`config.mk`:
```
export PLATFORM = ihp-sg13g2
export DESIGN_NAME = addsub_issue_stage_flat
export DESIGN_NICKNAME = d
export VERILOG_FILES = /design/src/rtl/addsub_issue_stage_if.sv /design/src/rtl/addsub_issue_stage.sv /design/src/flat_wrapper.sv
export SDC_FILE = /design/constraint.sdc
export NUM_CORES = 1
export LEC_CHECK = 0
export ABC_AREA = 1
export BUFFER_PORTS_ARGS = -buffer_cell sg13g2_buf_2
export CAP_MARGIN = 20
export CORE_AREA = 20 20 188 158
export DETAILED_ROUTE_END_ITERATION = 16
export DIE_AREA = 0 0 208 178
export SYNTH_ARGS = -nofsm -noshare
export SYNTH_HDL_FRONTEND = slang
export SYNTH_SLANG_ARGS = --single-unit
export TNS_END_PERCENT = 1
```
`constraint.sdc`:
```
create_clock -name clk -period 1.6 [get_ports clk]
set_input_delay 0.32 -clock clk [delete_from_list [all_inputs] [get_ports clk]]
set_output_delay 0.32 -clock clk [all_outputs]
set_load 0.05 [all_outputs]
```
`src/rtl/addsub_issue_stage_if.sv`:
```
// Handshake and adder-side bundle for addsub_issue_stage.
// The slave side is the stage; the master side is its environment, which includes the external adder.
interface addsub_issue_stage_if #(
  parameter int W     = 6,
  parameter int CNT_W = 8
);
  logic             in_valid;
  logic             in_ready;
  logic [W-1:0]     in_a;
  logic [W-1:0]     in_b;
  logic             in_sub;
  logic [W-1:0]     addsub_a;
  logic [W-1:0]     addsub_b;
  logic             addsub_s;
  logic [W-1:0]     addsub_answer;
  logic             out_valid;
  logic             out_ready;
  logic [W-1:0]     out_answer;
  logic             out_ovf;
  logic             err_mismatch;
  logic [CNT_W-1:0] op_count;

  modport master (
    output in_valid, in_a, in_b, in_sub, addsub_answer, out_ready,
    input  in_ready, addsub_a, addsub_b, addsub_s, out_valid, out_answer,
           out_ovf, err_mismatch, op_count
  );

  modport slave (
    input  in_valid, in_a, in_b, in_sub, addsub_answer, out_ready,
    output in_ready, addsub_a, addsub_b, addsub_s, out_valid, out_answer,
           out_ovf, err_mismatch, op_count
  );
endinterface

```
`src/rtl/addsub_issue_stage.sv`:
```
// Issue stage for the W-bit Adder_Subtractor: a 2-entry request FIFO feeds the adder,
// and the result register captures its answer, an overflow flag and a sticky self-check flag.
module addsub_issue_stage #(
  parameter int W     = 6,
  parameter int CNT_W = 8
) (
  input logic              clk,
  input logic              rst_n,
  addsub_issue_stage_if.slave bus
);

  // Reference answer used to cross-check the external adder
  function automatic logic [W-1:0] ref_result(input logic [W-1:0] a, input logic [W-1:0] b,
                                              input logic s);
    logic [W-1:0] r;
    if (s) begin
      r = a - b;
    end else begin
      r = a + b;
    end
    return r;
  endfunction

  // Two's-complement overflow from the operand and result sign bits
  function automatic logic ovf_flag(input logic [W-1:0] a, input logic [W-1:0] b,
                                    input logic s, input logic [W-1:0] r);
    logic f;
    if (s) begin
      f = (a[W-1] != b[W-1]) && (r[W-1] != a[W-1]);
    end else begin
      f = (a[W-1] == b[W-1]) && (r[W-1] != a[W-1]);
    end
    return f;
  endfunction

  logic [W-1:0]     fifo_a_r [2];
  logic [W-1:0]     fifo_b_r [2];
  logic             fifo_s_r [2];
  logic             wr_ptr_r;
  logic             rd_ptr_r;
  logic [1:0]       count_r;
  logic [1:0]       count_nxt_s;
  logic [W-1:0]     last_a_r;
  logic [W-1:0]     last_b_r;
  logic             last_s_r;
  logic             out_valid_r;
  logic [W-1:0]     out_answer_r;
  logic             out_ovf_r;
  logic             err_r;
  logic [CNT_W-1:0] op_count_r;

  logic             empty_s;
  logic             in_ready_s;
  logic             push_s;
  logic             fire_s;
  logic             drain_s;
  logic [W-1:0]     head_a_s;
  logic [W-1:0]     head_b_s;
  logic             head_s_s;
  logic [W-1:0]     issue_a_s;
  logic [W-1:0]     issue_b_s;
  logic             issue_s_s;

  // Handshake decode, head selection and next occupancy
  always_comb begin
    empty_s    = (count_r == 2'd0);
    in_ready_s = (count_r != 2'd2);
    push_s     = bus.in_valid && in_ready_s;
    fire_s     = !empty_s && (!out_valid_r || bus.out_ready);
    drain_s    = out_valid_r && bus.out_ready;
    head_a_s   = fifo_a_r[rd_ptr_r];
    head_b_s   = fifo_b_r[rd_ptr_r];
    head_s_s   = fifo_s_r[rd_ptr_r];
    // An empty FIFO keeps the adder inputs parked on the last issued request
    if (empty_s) begin
      issue_a_s = last_a_r;
      issue_b_s = last_b_r;
      issue_s_s = last_s_r;
    end else begin
      issue_a_s = head_a_s;
      issue_b_s = head_b_s;
      issue_s_s = head_s_s;
    end
    case ({push_s, fire_s})
      2'b10:   count_nxt_s = count_r + 2'd1;
      2'b01:   count_nxt_s = count_r - 2'd1;
      default: count_nxt_s = count_r;
    endcase
  end

  // Request FIFO storage, pointers and last-issued operands
  always_ff @(posedge clk or negedge rst_n) begin
    if (!rst_n) begin
      fifo_a_r[0] <= '0;
      fifo_a_r[1] <= '0;
      fifo_b_r[0] <= '0;
      fifo_b_r[1] <= '0;
      fifo_s_r[0] <= 1'b0;
      fifo_s_r[1] <= 1'b0;
      wr_ptr_r    <= 1'b0;
      rd_ptr_r    <= 1'b0;
      count_r     <= 2'd0;
      last_a_r    <= '0;
      last_b_r    <= '0;
      last_s_r    <= 1'b0;
    end else begin
      if (push_s) begin
        fifo_a_r[wr_ptr_r] <= bus.in_a;
        fifo_b_r[wr_ptr_r] <= bus.in_b;
        fifo_s_r[wr_ptr_r] <= bus.in_sub;
        wr_ptr_r           <= ~wr_ptr_r;
      end
      if (fire_s) begin
        rd_ptr_r <= ~rd_ptr_r;
        last_a_r <= head_a_s;
        last_b_r <= head_b_s;
        last_s_r <= head_s_s;
      end
      count_r <= count_nxt_s;
    end
  end

  // Result register, completion counter and sticky self-check flag
  always_ff @(posedge clk or negedge rst_n) begin
    if (!rst_n) begin
      out_valid_r  <= 1'b0;
      out_answer_r <= '0;
      out_ovf_r    <= 1'b0;
      err_r        <= 1'b0;
      op_count_r   <= '0;
    end else begin
      if (fire_s) begin
        out_valid_r  <= 1'b1;
        out_answer_r <= bus.addsub_answer;
        out_ovf_r    <= ovf_flag(head_a_s, head_b_s, head_s_s, bus.addsub_answer);
      end else if (drain_s) begin
        out_valid_r <= 1'b0;
      end
      if (drain_s) begin
        op_count_r <= op_count_r + CNT_W'(1);
      end
      if (fire_s && (bus.addsub_answer != ref_result(head_a_s, head_b_s, head_s_s))) begin
        err_r <= 1'b1;
      end
    end
  end

  assign bus.in_ready     = in_ready_s;
  assign bus.addsub_a     = issue_a_s;
  assign bus.addsub_b     = issue_b_s;
  assign bus.addsub_s     = issue_s_s;
  assign bus.out_valid    = out_valid_r;
  assign bus.out_answer   = out_answer_r;
  assign bus.out_ovf      = out_ovf_r;
  assign bus.err_mismatch = err_r;
  assign bus.op_count     = op_count_r;

endmodule

```
`src/flat_wrapper.sv`:
```
// flat-port wrapper written by rule: the top's interface ports become plain ports
module addsub_issue_stage_flat 
#(
  parameter int W     = 6,
  parameter int CNT_W = 8
)
  (clk, rst_n, bus_in_valid, bus_in_a, bus_in_b, bus_in_sub, bus_addsub_answer, bus_out_ready, bus_in_ready, bus_addsub_a, bus_addsub_b, bus_addsub_s, bus_out_valid, bus_out_answer, bus_out_ovf, bus_err_mismatch, bus_op_count);
  addsub_issue_stage_if #(.W(W), .CNT_W(CNT_W)) bus_i ();
  input logic clk;
  input logic rst_n;
  input wire logic [$bits(bus_i.in_valid)-1:0] bus_in_valid;
  input wire logic [$bits(bus_i.in_a)-1:0] bus_in_a;
  input wire logic [$bits(bus_i.in_b)-1:0] bus_in_b;
  input wire logic [$bits(bus_i.in_sub)-1:0] bus_in_sub;
  input wire logic [$bits(bus_i.addsub_answer)-1:0] bus_addsub_answer;
  input wire logic [$bits(bus_i.out_ready)-1:0] bus_out_ready;
  output wire logic [$bits(bus_i.in_ready)-1:0] bus_in_ready;
  output wire logic [$bits(bus_i.addsub_a)-1:0] bus_addsub_a;
  output wire logic [$bits(bus_i.addsub_b)-1:0] bus_addsub_b;
  output wire logic [$bits(bus_i.addsub_s)-1:0] bus_addsub_s;
  output wire logic [$bits(bus_i.out_valid)-1:0] bus_out_valid;
  output wire logic [$bits(bus_i.out_answer)-1:0] bus_out_answer;
  output wire logic [$bits(bus_i.out_ovf)-1:0] bus_out_ovf;
  output wire logic [$bits(bus_i.err_mismatch)-1:0] bus_err_mismatch;
  output wire logic [$bits(bus_i.op_count)-1:0] bus_op_count;
  assign bus_i.in_valid = bus_in_valid;
  assign bus_i.in_a = bus_in_a;
  assign bus_i.in_b = bus_in_b;
  assign bus_i.in_sub = bus_in_sub;
  assign bus_i.addsub_answer = bus_addsub_answer;
  assign bus_i.out_ready = bus_out_ready;
  assign bus_in_ready = bus_i.in_ready;
  assign bus_addsub_a = bus_i.addsub_a;
  assign bus_addsub_b = bus_i.addsub_b;
  assign bus_addsub_s = bus_i.addsub_s;
  assign bus_out_valid = bus_i.out_valid;
  assign bus_out_answer = bus_i.out_answer;
  assign bus_out_ovf = bus_i.out_ovf;
  assign bus_err_mismatch = bus_i.err_mismatch;
  assign bus_op_count = bus_i.op_count;
  addsub_issue_stage #(.W(W), .CNT_W(CNT_W)) u_core (.clk(clk), .rst_n(rst_n), .bus(bus_i));
endmodule
```
* After elaboration in Yosys (flattened, before gate mapping) *
Index checks and enable logic that the tools add are counted.

cells by class
  $add $sub $neg = 5
  order comparisons = 3
  reduce and logical (&&, ||, !) cells = 13
  equal/unequal tests = 7
  muxes and demuxes = 24
  bitwise operators = 4

operators with widths
  kind                 number
  $mux 6               10
  $bwmux 12            2
  $add 8x1->8 const B  1
  $mux 1               8
  $logic_and 1x1->1    7
  $add 6x6->6          1
  $demux 6 s1          1
  $ne 6x6->1           1
  $sub 6x6->6          1
  $ge 2x2->1 const B   2
  $not 1->2            2
  $pmux 2 s2           1
  $reduce_bool 2->1    2
  $add 2x1->2 const B  1
  $bwmux 2             1
  $eq 2x1->1 const B   1
  $eq 2x2->1 const B   1
  $logic_not 1->1      2
  $logic_not 2->1      1
  $lt 2x1->1 const B   1
  $ne 1x1->1           2
  $ne 2x2->1 const B   1
  $not 1->1            2
  $sub 2x1->2 const B  1
  other kinds (3)      3

storage, ports and cells
  register bits after elaboration = 60
  logic and storage cells = 73
  output and inout bits = 31
  input bits = 23

* Longest topological paths before layout *
Gate-level depths: netlist of the first run.

  depth in word-level cells = 8
  gate-level depth with buffers = 18
  depth with buffers taken out = 18

* Least setup slack after synthesis of the first run *
OpenSTA, ideal clock, no wires.

  kind = register to register
  start = register u_core.rd_ptr_r
  end = register u_core.err_r, in the netlist u_core.bus.err_mismatch
  library setup time = 0.119 ns
  period minus slack after synthesis = 1.492 ns
  cell stages (with the launch flop) = 17
  arrival time = 1.373 ns
  path buffers = 1
  data required time = 1.481 ns
  slack = 0.108 ns
  path through = dfrbpq_1 > buf_16 > nor2_1 > nor2_2 > nand2_2 > inv_1 > nand2_2 > o21ai_1 > xor2_1 > xor2_1 > nand3_1 > nand2_1 > nand2_1 > nand2_1 > nand3_1 > nand2_1 > nand2_1

between the ends
  word-level cells in the longest chain between the ends = 8
  elaborated cells between the ends (all ways) = 15
  classes of those cells = 2 x add/sub; 1 x eq/ne; 10 x mux; 1 x bitwise; 1 x reduce/logical

ends and longest elaborated chain
  item                                               line                                                                          RTL
  from (decl)                                        addsub_issue_stage.sv:40                                                      logic rd_ptr_r;
  from (signal assigned)                             addsub_issue_stage.sv:114                                                     rd_ptr_r <= ~rd_ptr_r;
  $not 1->2 (implied by the code) (*)                addsub_issue_stage.sv:71, addsub_issue_stage.sv:72, addsub_issue_stage.sv:73
  $mux 6, on equally long branches (3 in series)     addsub_issue_stage.sv:71, addsub_issue_stage.sv:72
  $add 6x6->6 / $sub 6x6->6 (equally long branches)  addsub_issue_stage.sv:19, addsub_issue_stage.sv:17
  $mux 6 (*)                                         addsub_issue_stage.sv:16                                                      if (s) begin
  $ne 6x6->1 (*)                                     addsub_issue_stage.sv:142                                                     if (fire_s && (bus.addsub_answer != ref_result(head_a_s, head_b_s, head_s_s))) begin
  $logic_and 1x1->1 (*)                              addsub_issue_stage.sv:142
  to (signal assigned)                               addsub_issue_stage.sv:129                                                     err_r <= 1'b0;
  to (signal assigned)                               addsub_issue_stage.sv:143                                                     err_r <= 1'b1;
  to (decl)                                          addsub_issue_stage.sv:49                                                      logic err_r;

Every way passes the cells marked *; elsewhere a longest branch is shown, timed or not. The select of a mux whose other input is x is not followed.
A chain may end at the register's enable or synchronous reset.

* Final worst setup path of the first run *
Ends and elaborated chain as after synthesis.

==> results of run 1 <==
stage by stage:
step	setup WS, ns	instances	TNS (ns)	util	area, sq um
6_report	0.0141	476	0	0.325	7210
5_1_grt	-0.136	476	-0.278	0.325	7210
4_1_cts	-0.000236	476	-0.000236	0.322	7140
3_5_place_dp	-0.0536	445	-0.0536	0.282	6260
3_3_place_gp	0.0265	445	0	0.282	6260
2_1_floorplan	0.108	356	0	-	5550
worst max-delay path, cell delays in order (launching register included):
cell and delay, ns:
dfrbpq_2 0.19, buf_8 0.09, nand2_2 0.04, inv_2 0.03
nor2_2 0.06, nand2_2 0.06, inv_2 0.03, nand2_2 0.05
o21ai_1 0.15, xor2_1 0.18, xor2_1 0.15, nand3_1 0.13
nand2_2 0.05, nand2_2 0.04, nand2_1 0.04, nand3_1 0.07
nand2_1 0.04, nand2_1 0.05
cells in the mapped netlist:
cell      instances
a21o_1            1
a21oi_1          12
a21oi_2           1
and2_1            1
buf_1            10
buf_16            1
buf_4             2
dfrbpq_1         60
inv_1            40
inv_2             1
mux2_1            7
mux2_2            1
nand2_1          89
nand2_2           3
nand2b_1         17
nand3_1           7
nor2_1           17
nor2_2            1
nor2b_1           6
o21ai_1          52
xnor2_1          20
xor2_1            7
cell type report:
type | count | area [sq um]
fill | 1476 | 15000
sequential | 60 | 2940
multi-input combinational | 242 | 2290
timing repair buffer | 112 | 969
clock buffer | 17 | 749
inverter | 41 | 234
clock inverter | 4 | 21.8
sequential cells by signal, indices dropped and copies added, names as in the netlist:
register                 cells
u_core.bus.err_mismatch      1
u_core.bus.op_count          8
u_core.bus.out_answer        6
u_core.bus.out_ovf           1
u_core.bus.out_valid         1
u_core.count_r               2
u_core.fifo_a_r             12
u_core.fifo_b_r             12
u_core.fifo_s_r              2
u_core.last_a_r              6
u_core.last_b_r              6
u_core.last_s_r              1
u_core.rd_ptr_r              1
u_core.wr_ptr_r              1
final timing paths:
path / end / slack (ns) / depth (start not counted)
hold reg to reg: u_core.bus.op_count[7] / 0.28 / 1
hold / removal: u_core.fifo_b_r[9] / 0.23 / 3
min in group asynchronous: u_core.bus.out_answer[0] / 0.42 / 2
max in group asynchronous: u_core.bus.op_count[5] / 0.89 / 3
setup reg to reg: u_core.bus.err_mismatch / 0.01 / 17
setup / recovery: u_core.bus.err_mismatch / 0.01 / 17
logic make-up after synthesis:
group | share of synthesized area
and+or+nand+nor | 0.197
DFF | 0.529
AOI/OAI and AO/OA | 0.109
buffers and inverters | 0.0670
xor gates and xnor gates | 0.0706
muxes | 0.0265
cell usage in the layout (no fill, tap or decap), drive strengths merged:
| cell type | count |
|---|---|
| nand2 | 92 |
| buf | 129 |
| xnor2 | 20 |
| inv | 45 |
| nor2 | 18 |
| a21o | 1 |
| nand3 | 7 |
| dfrbpq | 60 |
| xor2 | 7 |
| nor2b | 6 |
| mux2 | 8 |
| a21oi | 13 |
| and2 | 1 |
| o21ai | 52 |
| nand2b | 17 |
layer usage:
metal | routed length, um | vias up | GRT usage
Metal1 | - | 1405 | -
Metal5 | 0 | - | 0
Metal4 | 75 | 0 | 0
Metal3 | 5610 | 17 | 0.0800
Metal2 | 5270 | 1108 | 0.0872
timing repair:
action                                  CTS  global route
gates resized for setup                  13            17
endpoints found under the setup margin    7             8
pin swaps                                12            16
setup buffers                            10             0
==> results by group, run 1 <==
Detailed routing
  – Remaining DRCs: 0
  – Drt total wl: 11,000 um
  – DRT Pass-1 Iters: 4
  – Via/cell ratio: between 5 and 6
  – Per-cell routed wire length: around 23 um
  – Post-route ant nets: 0
  – Iter 0 DRT Violations: 86
  – DR vias: around 2,500

STA
  – Max-fanout violation count: 1
  – Hold Violations, Final: 0
  – Hold WS: approximately 0.23 ns
  – Final setup violation count: 0
  – Max-slew violations: 0
  – Min cycle time layout: 1.59 ns
  – Slew HR: 0.907
  – Clock skew: 0.00127 ns
  – Final period util: 0.991
  – Maximum clock frequency: 631 MHz
  – Worst-Margin Slew: approximately 0.23 ns
  – RSZ-0062 raised after global routing: true

Critical path
  – Setup CP Type: flip-flop to flip-flop
  – Worst R2R Start: u_core.rd_ptr_r
  – Worst-path fanout max: 8
  – Critical Path Source: u_core.rd_ptr_r
  – Crit end category: flip-flop
  – Startpoint types: flip-flop
  – Crit path DAT: roughly 1.8 ns
  – WP data required: ~1.8 ns

Synth
  – Synth warn: 1
  – Flops & latches, synth: 60
  – Post-synth cell types: 22
  – Avg Cell Area, Syn: about 16 sq um
  – Mapped Area: around 0.0056 sq mm
  – Synth top area cells: dfrbpq_1, nand2_1, o21ai_1
  – Post-synth top area cell: dfrbpq_1
  – Cell count after synthesis: 356
  – Synthesized net count: approximately 380
  – Post-synth top area share: 0.529
  – Sequential fraction of the synthesis area: 0.529

Clock tree
  – CTS sink count: 60
  – CTS tree: done
  – Clock Latency Late Sink: 0.29 ns
  – Post-CTS Hold Buffers: 0
  – Clock root cell: buf_8
  – H-Tree Depth: 4
  – CTS max path bufs: 2
  – Reg clk slew, reported paths: about 0.03 ns
  – CTS Buf Count: 17

Cells and area
  – Final nets: about 500
  – Layout cell share with drive strength beyond 1: 0.216
  – Diode count: 0
  – Area grow syn2layout: 29.8%

Min path
  – Hold crit path type: input pin to flip-flop
  – Worst hold start: bus_in_b[3]

Global routing
  – Largest net degree at the start of global routing: 17
  – Gr usage total: 0.0417
  – First-pass GRT wire length: roughly 17,000 um
  – Grt total ovfl: 0
  – Initial antenna violation count: 0
  – Number of global-route vias before repair: about 2,800

Floorplanning
  – Die height: around 180 um
  – Tap Cells: 0
  – Row count: 35
  – Chip Width: 208 um
  – Die area: around 0.037 sq mm
  – Initial Utilization: 0.251
  – Core Area: between 0.02 and 0.025 sq mm
  – Num ports: 54

Flow run
  – Maxcap violations: 0

Place
  – DP HPWL: roughly 8700 um
  – Gpl congestion: between 0.4 and 0.5
  – Port-buffer cells: 53

Outcome
  – Status: finished with violations
  – Failing checks: max-fanout violations
Power of run 1 is not shown: default switching activity piles up to over one toggle a cycle in this logic, so the estimate is an artifact.
==> inputs of run 2 (changes only) <==
--- a/config.mk
+++ b/config.mk
@@ -11,6 +11,7 @@
 export CORE_AREA = 20 20 188 158
 export DETAILED_ROUTE_END_ITERATION = 16
 export DIE_AREA = 0 0 208 178
+export SETUP_SLACK_MARGIN = 0.2
 export SYNTH_ARGS = -nofsm -noshare
 export SYNTH_HDL_FRONTEND = slang
 export SYNTH_SLANG_ARGS = --single-unit
==> results by group, run 2 (synthesis gave the netlist of run 1 again) <==
Cells and area
  – Layout cell share with drive strength beyond 1: 0.226 (+0.00922)
  – Diode count: 0 (unchanged)
  – Area grow syn2layout: 34.8%
  – Most frequent cells in the layout: nand2_1, buf_1, dfrbpq_1
  – Commonest non-fill, non-tap cell in the layout: nand2_1
  – Final instance area: 0.00748 sq mm (+3.9%)
  – Fillers: 1,469 (-0.47%)
  – Post-route insts no fill: 492 (+3.4%)
  – Final nets: 502 (+1.0%)

Global routing
  – First-pass GRT wire length: 17,900 um (+6.5%)
  – Largest net degree at the start of global routing: 17 (unchanged)
  – Grt total ovfl: 0 (unchanged)
  – Number of global-route vias before repair: 2,845 (+3.5%)
  – Initial antenna violation count: 0 (unchanged)
  – Gr usage total: 0.0439 (+0.00213)

Floorplanning
  – Row count: 35 (unchanged)
  – Chip Width: 208 um (unchanged)
  – Die height: 178 um (unchanged)
  – Initial Utilization: 0.251 (unchanged)
  – Core Area: 0.0222 sq mm (unchanged)
  – Die area: 0.0370 sq mm (unchanged)
  – Tap Cells: 0 (unchanged)
  – Num ports: 54 (unchanged)

STA
  – Max-slew violations: 0 (unchanged)
  – Hold Violations, Final: 0 (unchanged)
  – Clock skew: 0.00394 ns (+0.00267 ns)
  – RSZ-0062 raised after global routing: true
  – Slew HR: 0.899 (-0.00820)
  – Final setup violation count: 1 (+1)
  – Setup ws final: -0.0450 ns (-0.0591 ns)
  – Final period util: 1.03 (+0.0369)
  – Min cycle time layout: 1.64 ns (+0.0591 ns)
  – Worst-Margin Slew: 0.254 ns (+0.0206 ns)
  – Maximum clock frequency: 608 MHz (-3.6%)
  – Max-fanout violation count: 1 (unchanged)

Outcome
  – Status: finished with violations
  – Failing checks: max-fanout violations, negative setup slack

Critical path
  – Crit path DAT: 1.82 ns (+0.06 ns)
  – Reg2reg end: u_core.bus.err_mismatch
  – Crit end category: flip-flop
  – Setup CP Type: flip-flop to flip-flop
  – Worst-path fanout max: 7 (-1)
  – Internal reg-to-reg setup slack: -0.04 ns (-0.06 ns)
  – Startpoint types: flip-flop
  – Worst R2R Start: u_core.rd_ptr_r
  – Worst-case reg-to-reg path depth: 18 (+1)
  – WP data required: 1.78 ns (about the same)

Clock tree
  – CTS max path bufs: 2 (unchanged)
  – CTS sink count: 60 (unchanged)
  – CTS Buf Count: 17 (unchanged)
  – Post-CTS Hold Buffers: 0 (unchanged)
  – Clock root cell: buf_8
  – Clock Latency Late Sink: 0.30 ns (about the same)
  – Reg clk slew, reported paths: 0.03 ns (about the same)
  – CTS tree: done
  – H-Tree Depth: 4 (unchanged)

Place
  – Port-buffer cells: 53 (unchanged)
  – Post-Place Cells: 443 (-0.45%)
  – Area post-placement: 0.00626 sq mm (about the same)
  – DP HPWL: 8890 um (+2.3%)
  – Gpl congestion: 0.490 (-0.59%)

Detailed routing
  – Per-cell routed wire length: 23.7 um (+3.0%)
  – DRT Pass-1 Iters: 4 (unchanged)
  – Via/cell ratio: 5.42 (+2.0%)
  – Post-route ant nets: 0 (unchanged)
  – DR vias: 2,667 (+5.4%)
  – Drt total wl: 11,700 um (+6.4%)
  – Remaining DRCs: 0 (unchanged)
  – Iter 0 DRT Violations: 90 (+4.7%)

Flow run
  – Maxcap violations: 0 (unchanged)

Min path
  – Hold crit path type: input pin to asynchronous set/reset pin
run 2: cell types whose count changed in the layout (fill, tap and decap cells not counted), moves of 3 or more:
cell	before	now
nand2_1	78	82
nor2_1	16	13
buf_2	56	44
nor2_2	2	5
nand2_2	14	10
buf_1	51	66
buf_8	3	10
buf_4	3	9
run 2: timing repair:
action	CTS	global route
gates resized for setup	19	30
setup buffers	17	0
setup endpoints to repair	14	17
pin swaps	15	3
run 2: routing by layer:
| layer | vias up | track usage | share of wire | routed length [um] |
|---|---|---|---|---|
| Metal5 | - | 0 | 0.00034 | 4 |
| Metal4 | 2 | 0 | 0.018 | 205 |
| Metal3 | 41 | 0.0803 | 0.49 | 5750 |
| Metal2 | 1197 | 0.0966 | 0.49 | 5700 |
| Metal1 | 1427 | - | - | - |
run 2: cell type report:
type | count | area, sq um | share of cell area
Multi-Input combinational cell | 242 | 2310 | 0.309
Clock buffer | 28 | 829 | 0.111
Inverter | 41 | 236 | 0.0315
Timing Repair Buffer | 117 | 1140 | 0.152
Sequential cell | 60 | 2940 | 0.393
Clock inverter | 4 | 21.8 | 0.00291
run 2: worst max-delay path: stages, from the launching register on:
cell,delay (ns)
dfrbpq_2,0.22
buf_2,0.10
nand2_1,0.04
inv_1,0.04
a21oi_2,0.11
inv_2,0.06
buf_1,0.07
buf_1,0.08
buf_1,0.07
buf_1,0.08
buf_1,0.08
buf_1,0.06
a21o_1,0.11
xnor2_1,0.12
nand3_1,0.10
nand2_1,0.05
nand3_1,0.08
nand2_1,0.04
nand2_1,0.04
run 2: worst max path at each step:
stage                          startpoint                       to  cells after the start
after detailed placement  u_core.rd_ptr_r  u_core.bus.err_mismatch                     15
after floorplan           u_core.rd_ptr_r  u_core.bus.err_mismatch                     13
after global placement    u_core.rd_ptr_r  u_core.bus.err_mismatch                     15
after CTS                 u_core.rd_ptr_r  u_core.bus.err_mismatch                     16
after global routing      u_core.rd_ptr_r  u_core.bus.err_mismatch                     18
final                     u_core.rd_ptr_r  u_core.bus.err_mismatch                     18
run 2: through the flow:
step,utilization,worst slack (ns),setup TNS (ns),hold slack (ns)
2_1_floorplan,-,0.155,0,0.266
3_3_place_gp,0.282,0.0333,0,0.273
3_5_place_dp,0.282,-0.00703,-0.00703,0.276
4_1_cts,0.331,0.0354,0,0.205
5_1_grt,0.338,-0.172,-0.189,0.211
6_report,0.338,-0.0450,-0.0450,0.220
Power of run 2 is left out for the same reason.
==> inputs of run 3 (changes only) <==
--- a/config.mk
+++ b/config.mk
@@ -11,6 +11,7 @@
 export CORE_AREA = 20 20 188 158
 export DETAILED_ROUTE_END_ITERATION = 16
 export DIE_AREA = 0 0 208 178
+export PLACE_DENSITY = 0.44
 export SETUP_SLACK_MARGIN = 0.2
 export SYNTH_ARGS = -nofsm -noshare
 export SYNTH_HDL_FRONTEND = slang
==> results by group, run 3 (synthesis gave the netlist of run 1 again) <==
Critical path
  – Crit end category: flip-flop
  – Crit path largest cell delay: 0.24 ns (+0.02 ns)
  – Critical Path Source: u_core.rd_ptr_r
  – Setup crit end: u_core.bus.err_mismatch
  – Crit path DAT: 1.79 ns (-0.03 ns)
  – CP max stage cell: dfrbpq_2
  – Reg2reg end: u_core.bus.err_mismatch
  – Worst-path fanout max: 8 (+1)
  – Setup CP Type: flip-flop to flip-flop
  – WP data required: 1.78 ns (about the same)
  – Crit-path cells: buf_1 > nor2_2 > nor2_2 > nand2_2 > buf_1 > nand2_1 > xor2_1 > nor2b_1 > o21ai_1 > nand2_1 > nand2_1 > nand2_2 > nand3_1 > nand2_1 > nand3_1 > nand2_1 > nand2_1
  – Worst-case reg-to-reg path depth: 17 (-1)
  – Worst R2R Start: u_core.rd_ptr_r
  – Startpoint types: flip-flop
  – Internal reg-to-reg setup slack: -0.02 ns (+0.03 ns)
  – Most frequent CP cell: nand2_1

Place
  – DP HPWL: 8960 um (+0.79%)
  – Post-Place Cells: 439 (-0.90%)
  – Port-buffer cells: 53 (unchanged)
  – Gpl congestion: 0.489 (-0.24%)
  – Area post-placement: 0.00626 sq mm (about the same)

Detailed routing
  – WL Metal2: 5180 um (-9.2%)
  – Via/cell ratio: 5.25 (-3.1%)
  – DR WL Metal4: 90 um (-56%)
  – Metal3 WL: 5950 um (+3.5%)
  – DR vias: 2,495 (-6.4%)
  – Per-cell routed wire length: 23.6 um (-0.33%)
  – Post-route ant nets: 0 (unchanged)
  – DRT Pass-1 Iters: 4 (unchanged)
  – Remaining DRCs: 0 (unchanged)
  – Iter 0 DRT Violations: 66 (-27%)
  – Drt total wl: 11,200 um (-3.8%)

STA
  – Min cycle time layout: 1.62 ns (-0.0288 ns)
  – RSZ-0062 raised after global routing: true
  – Worst-Margin Slew: 0.241 ns (-0.0126 ns)
  – Final period util: 1.01 (-0.0180)
  – Max-slew violations: 0 (unchanged)
  – Hold Violations, Final: 0 (unchanged)
  – Final setup violation count: 1 (unchanged)
  – Max-fanout violation count: 1 (unchanged)
  – Clock skew: 0.00271 ns (-0.00123 ns)
  – Slew HR: 0.904 (+0.00501)
  – Setup ws final: -0.0162 ns (+0.0288 ns)
  – Maximum clock frequency: 619 MHz (+1.8%)

Floorplanning
  – Core Area: 0.0222 sq mm (unchanged)
  – Num ports: 54 (unchanged)
  – Die height: 178 um (unchanged)
  – Row count: 35 (unchanged)
  – Initial Utilization: 0.251 (unchanged)
  – Tap Cells: 0 (unchanged)
  – Chip Width: 208 um (unchanged)
  – Die area: 0.0370 sq mm (unchanged)

Cells and area
  – Final nets: 496 (-1.2%)
  – Layout cell share with drive strength beyond 1: 0.259 (+0.0333)
  – Final instance area: 0.00751 sq mm (+0.29%)
  – Post-route insts no fill: 475 (-3.5%)
  – Commonest non-fill, non-tap cell in the layout: nand2_1
  – Area grow syn2layout: 35.2%
  – Most frequent cells in the layout: nand2_1, dfrbpq_1, o21ai_1
  – Diode count: 0 (unchanged)

Outcome
  – Failing checks: max-fanout violations, negative setup slack
  – Status: finished with violations

Global routing
  – Gr usage total: 0.0429 (-0.000931)
  – First-pass GRT wire length: 17,200 um (-3.7%)
  – Largest net degree at the start of global routing: 17 (unchanged)
  – Initial antenna violation count: 0 (unchanged)
  – Number of global-route vias before repair: 2,736 (-3.8%)
  – Grt total ovfl: 0 (unchanged)

Flow run
  – Maxcap violations: 0 (unchanged)

Clock tree
  – Clock root cell: buf_8
  – CTS max path bufs: 2 (unchanged)
  – CTS tree: done
  – Post-CTS Hold Buffers: 0 (unchanged)
  – Reg clk slew, reported paths: 0.03 ns (about the same)
  – H-Tree Depth: 4 (unchanged)
  – CTS Buf Count: 17 (unchanged)
  – CTS sink count: 60 (unchanged)
  – Clock Latency Late Sink: 0.29 ns (about the same)

Min path
  – Hold crit path type: input pin to flip-flop
run 3: critical path: cells and delay by family, from the launching register on:
kind            cells  cell delay (ns)
compound gates      1             0.09
xor+xnor            1             0.16
buf+inv             2             0.18
flops               1             0.24
simple gates       13             0.85
run 3: layout make-up:
type,count,area (sq um)
Clock buffer,17,749
Sequential cell,60,2940
Inverter,41,238
Timing Repair Buffer,111,1200
Clock inverter,4,21.8
Multi-Input combinational cell,242,2360
Fill cell,1489,14700
run 3: per-layer routing:
layer,GRT usage,part of all wire
Metal2,0.0870,0.46
Metal5,0,0
Metal3,0.0845,0.53
Metal4,0,0.0080
run 3: timing repair:
item | in CTS | in global routing
endpoints found under the setup margin | 14 | 14
resized for setup | 55 | 14
pin swaps | 14 | 5
setup buffers | 14 | 1
cloned | 0 | 0
run 3: worst min path at each step:
stage	cells after the start	slack [ns]	end	from
floorplan	2	0.27	u_core.fifo_a_r[0]	u_core.fifo_a_r[0]
global placement	1	0.27	u_core.bus.op_count[7]	u_core.bus.op_count[7]
detailed placement	1	0.27	u_core.bus.op_count[7]	u_core.bus.op_count[7]
CTS	3	0.21	u_core.fifo_a_r[6]	bus_in_a[0]
global route	3	0.22	u_core.fifo_s_r[1]	bus_in_sub
finish	3	0.22	u_core.fifo_s_r[1]	bus_in_sub
run 3: through the flow:
stage	util	setup WS [ns]	setup TNS, ns	hold WS [ns]
after floorplan	-	0.155	0	0.266
after global placement	0.283	-0.00894	-0.00894	0.270
after detailed placement	0.283	-0.0414	-0.0414	0.273
after CTS	0.335	-0.00893	-0.00893	0.208
after global routing	0.339	-0.179	-0.381	0.218
final	0.339	-0.0162	-0.0162	0.222
Power of run 3 is left out for the same reason.
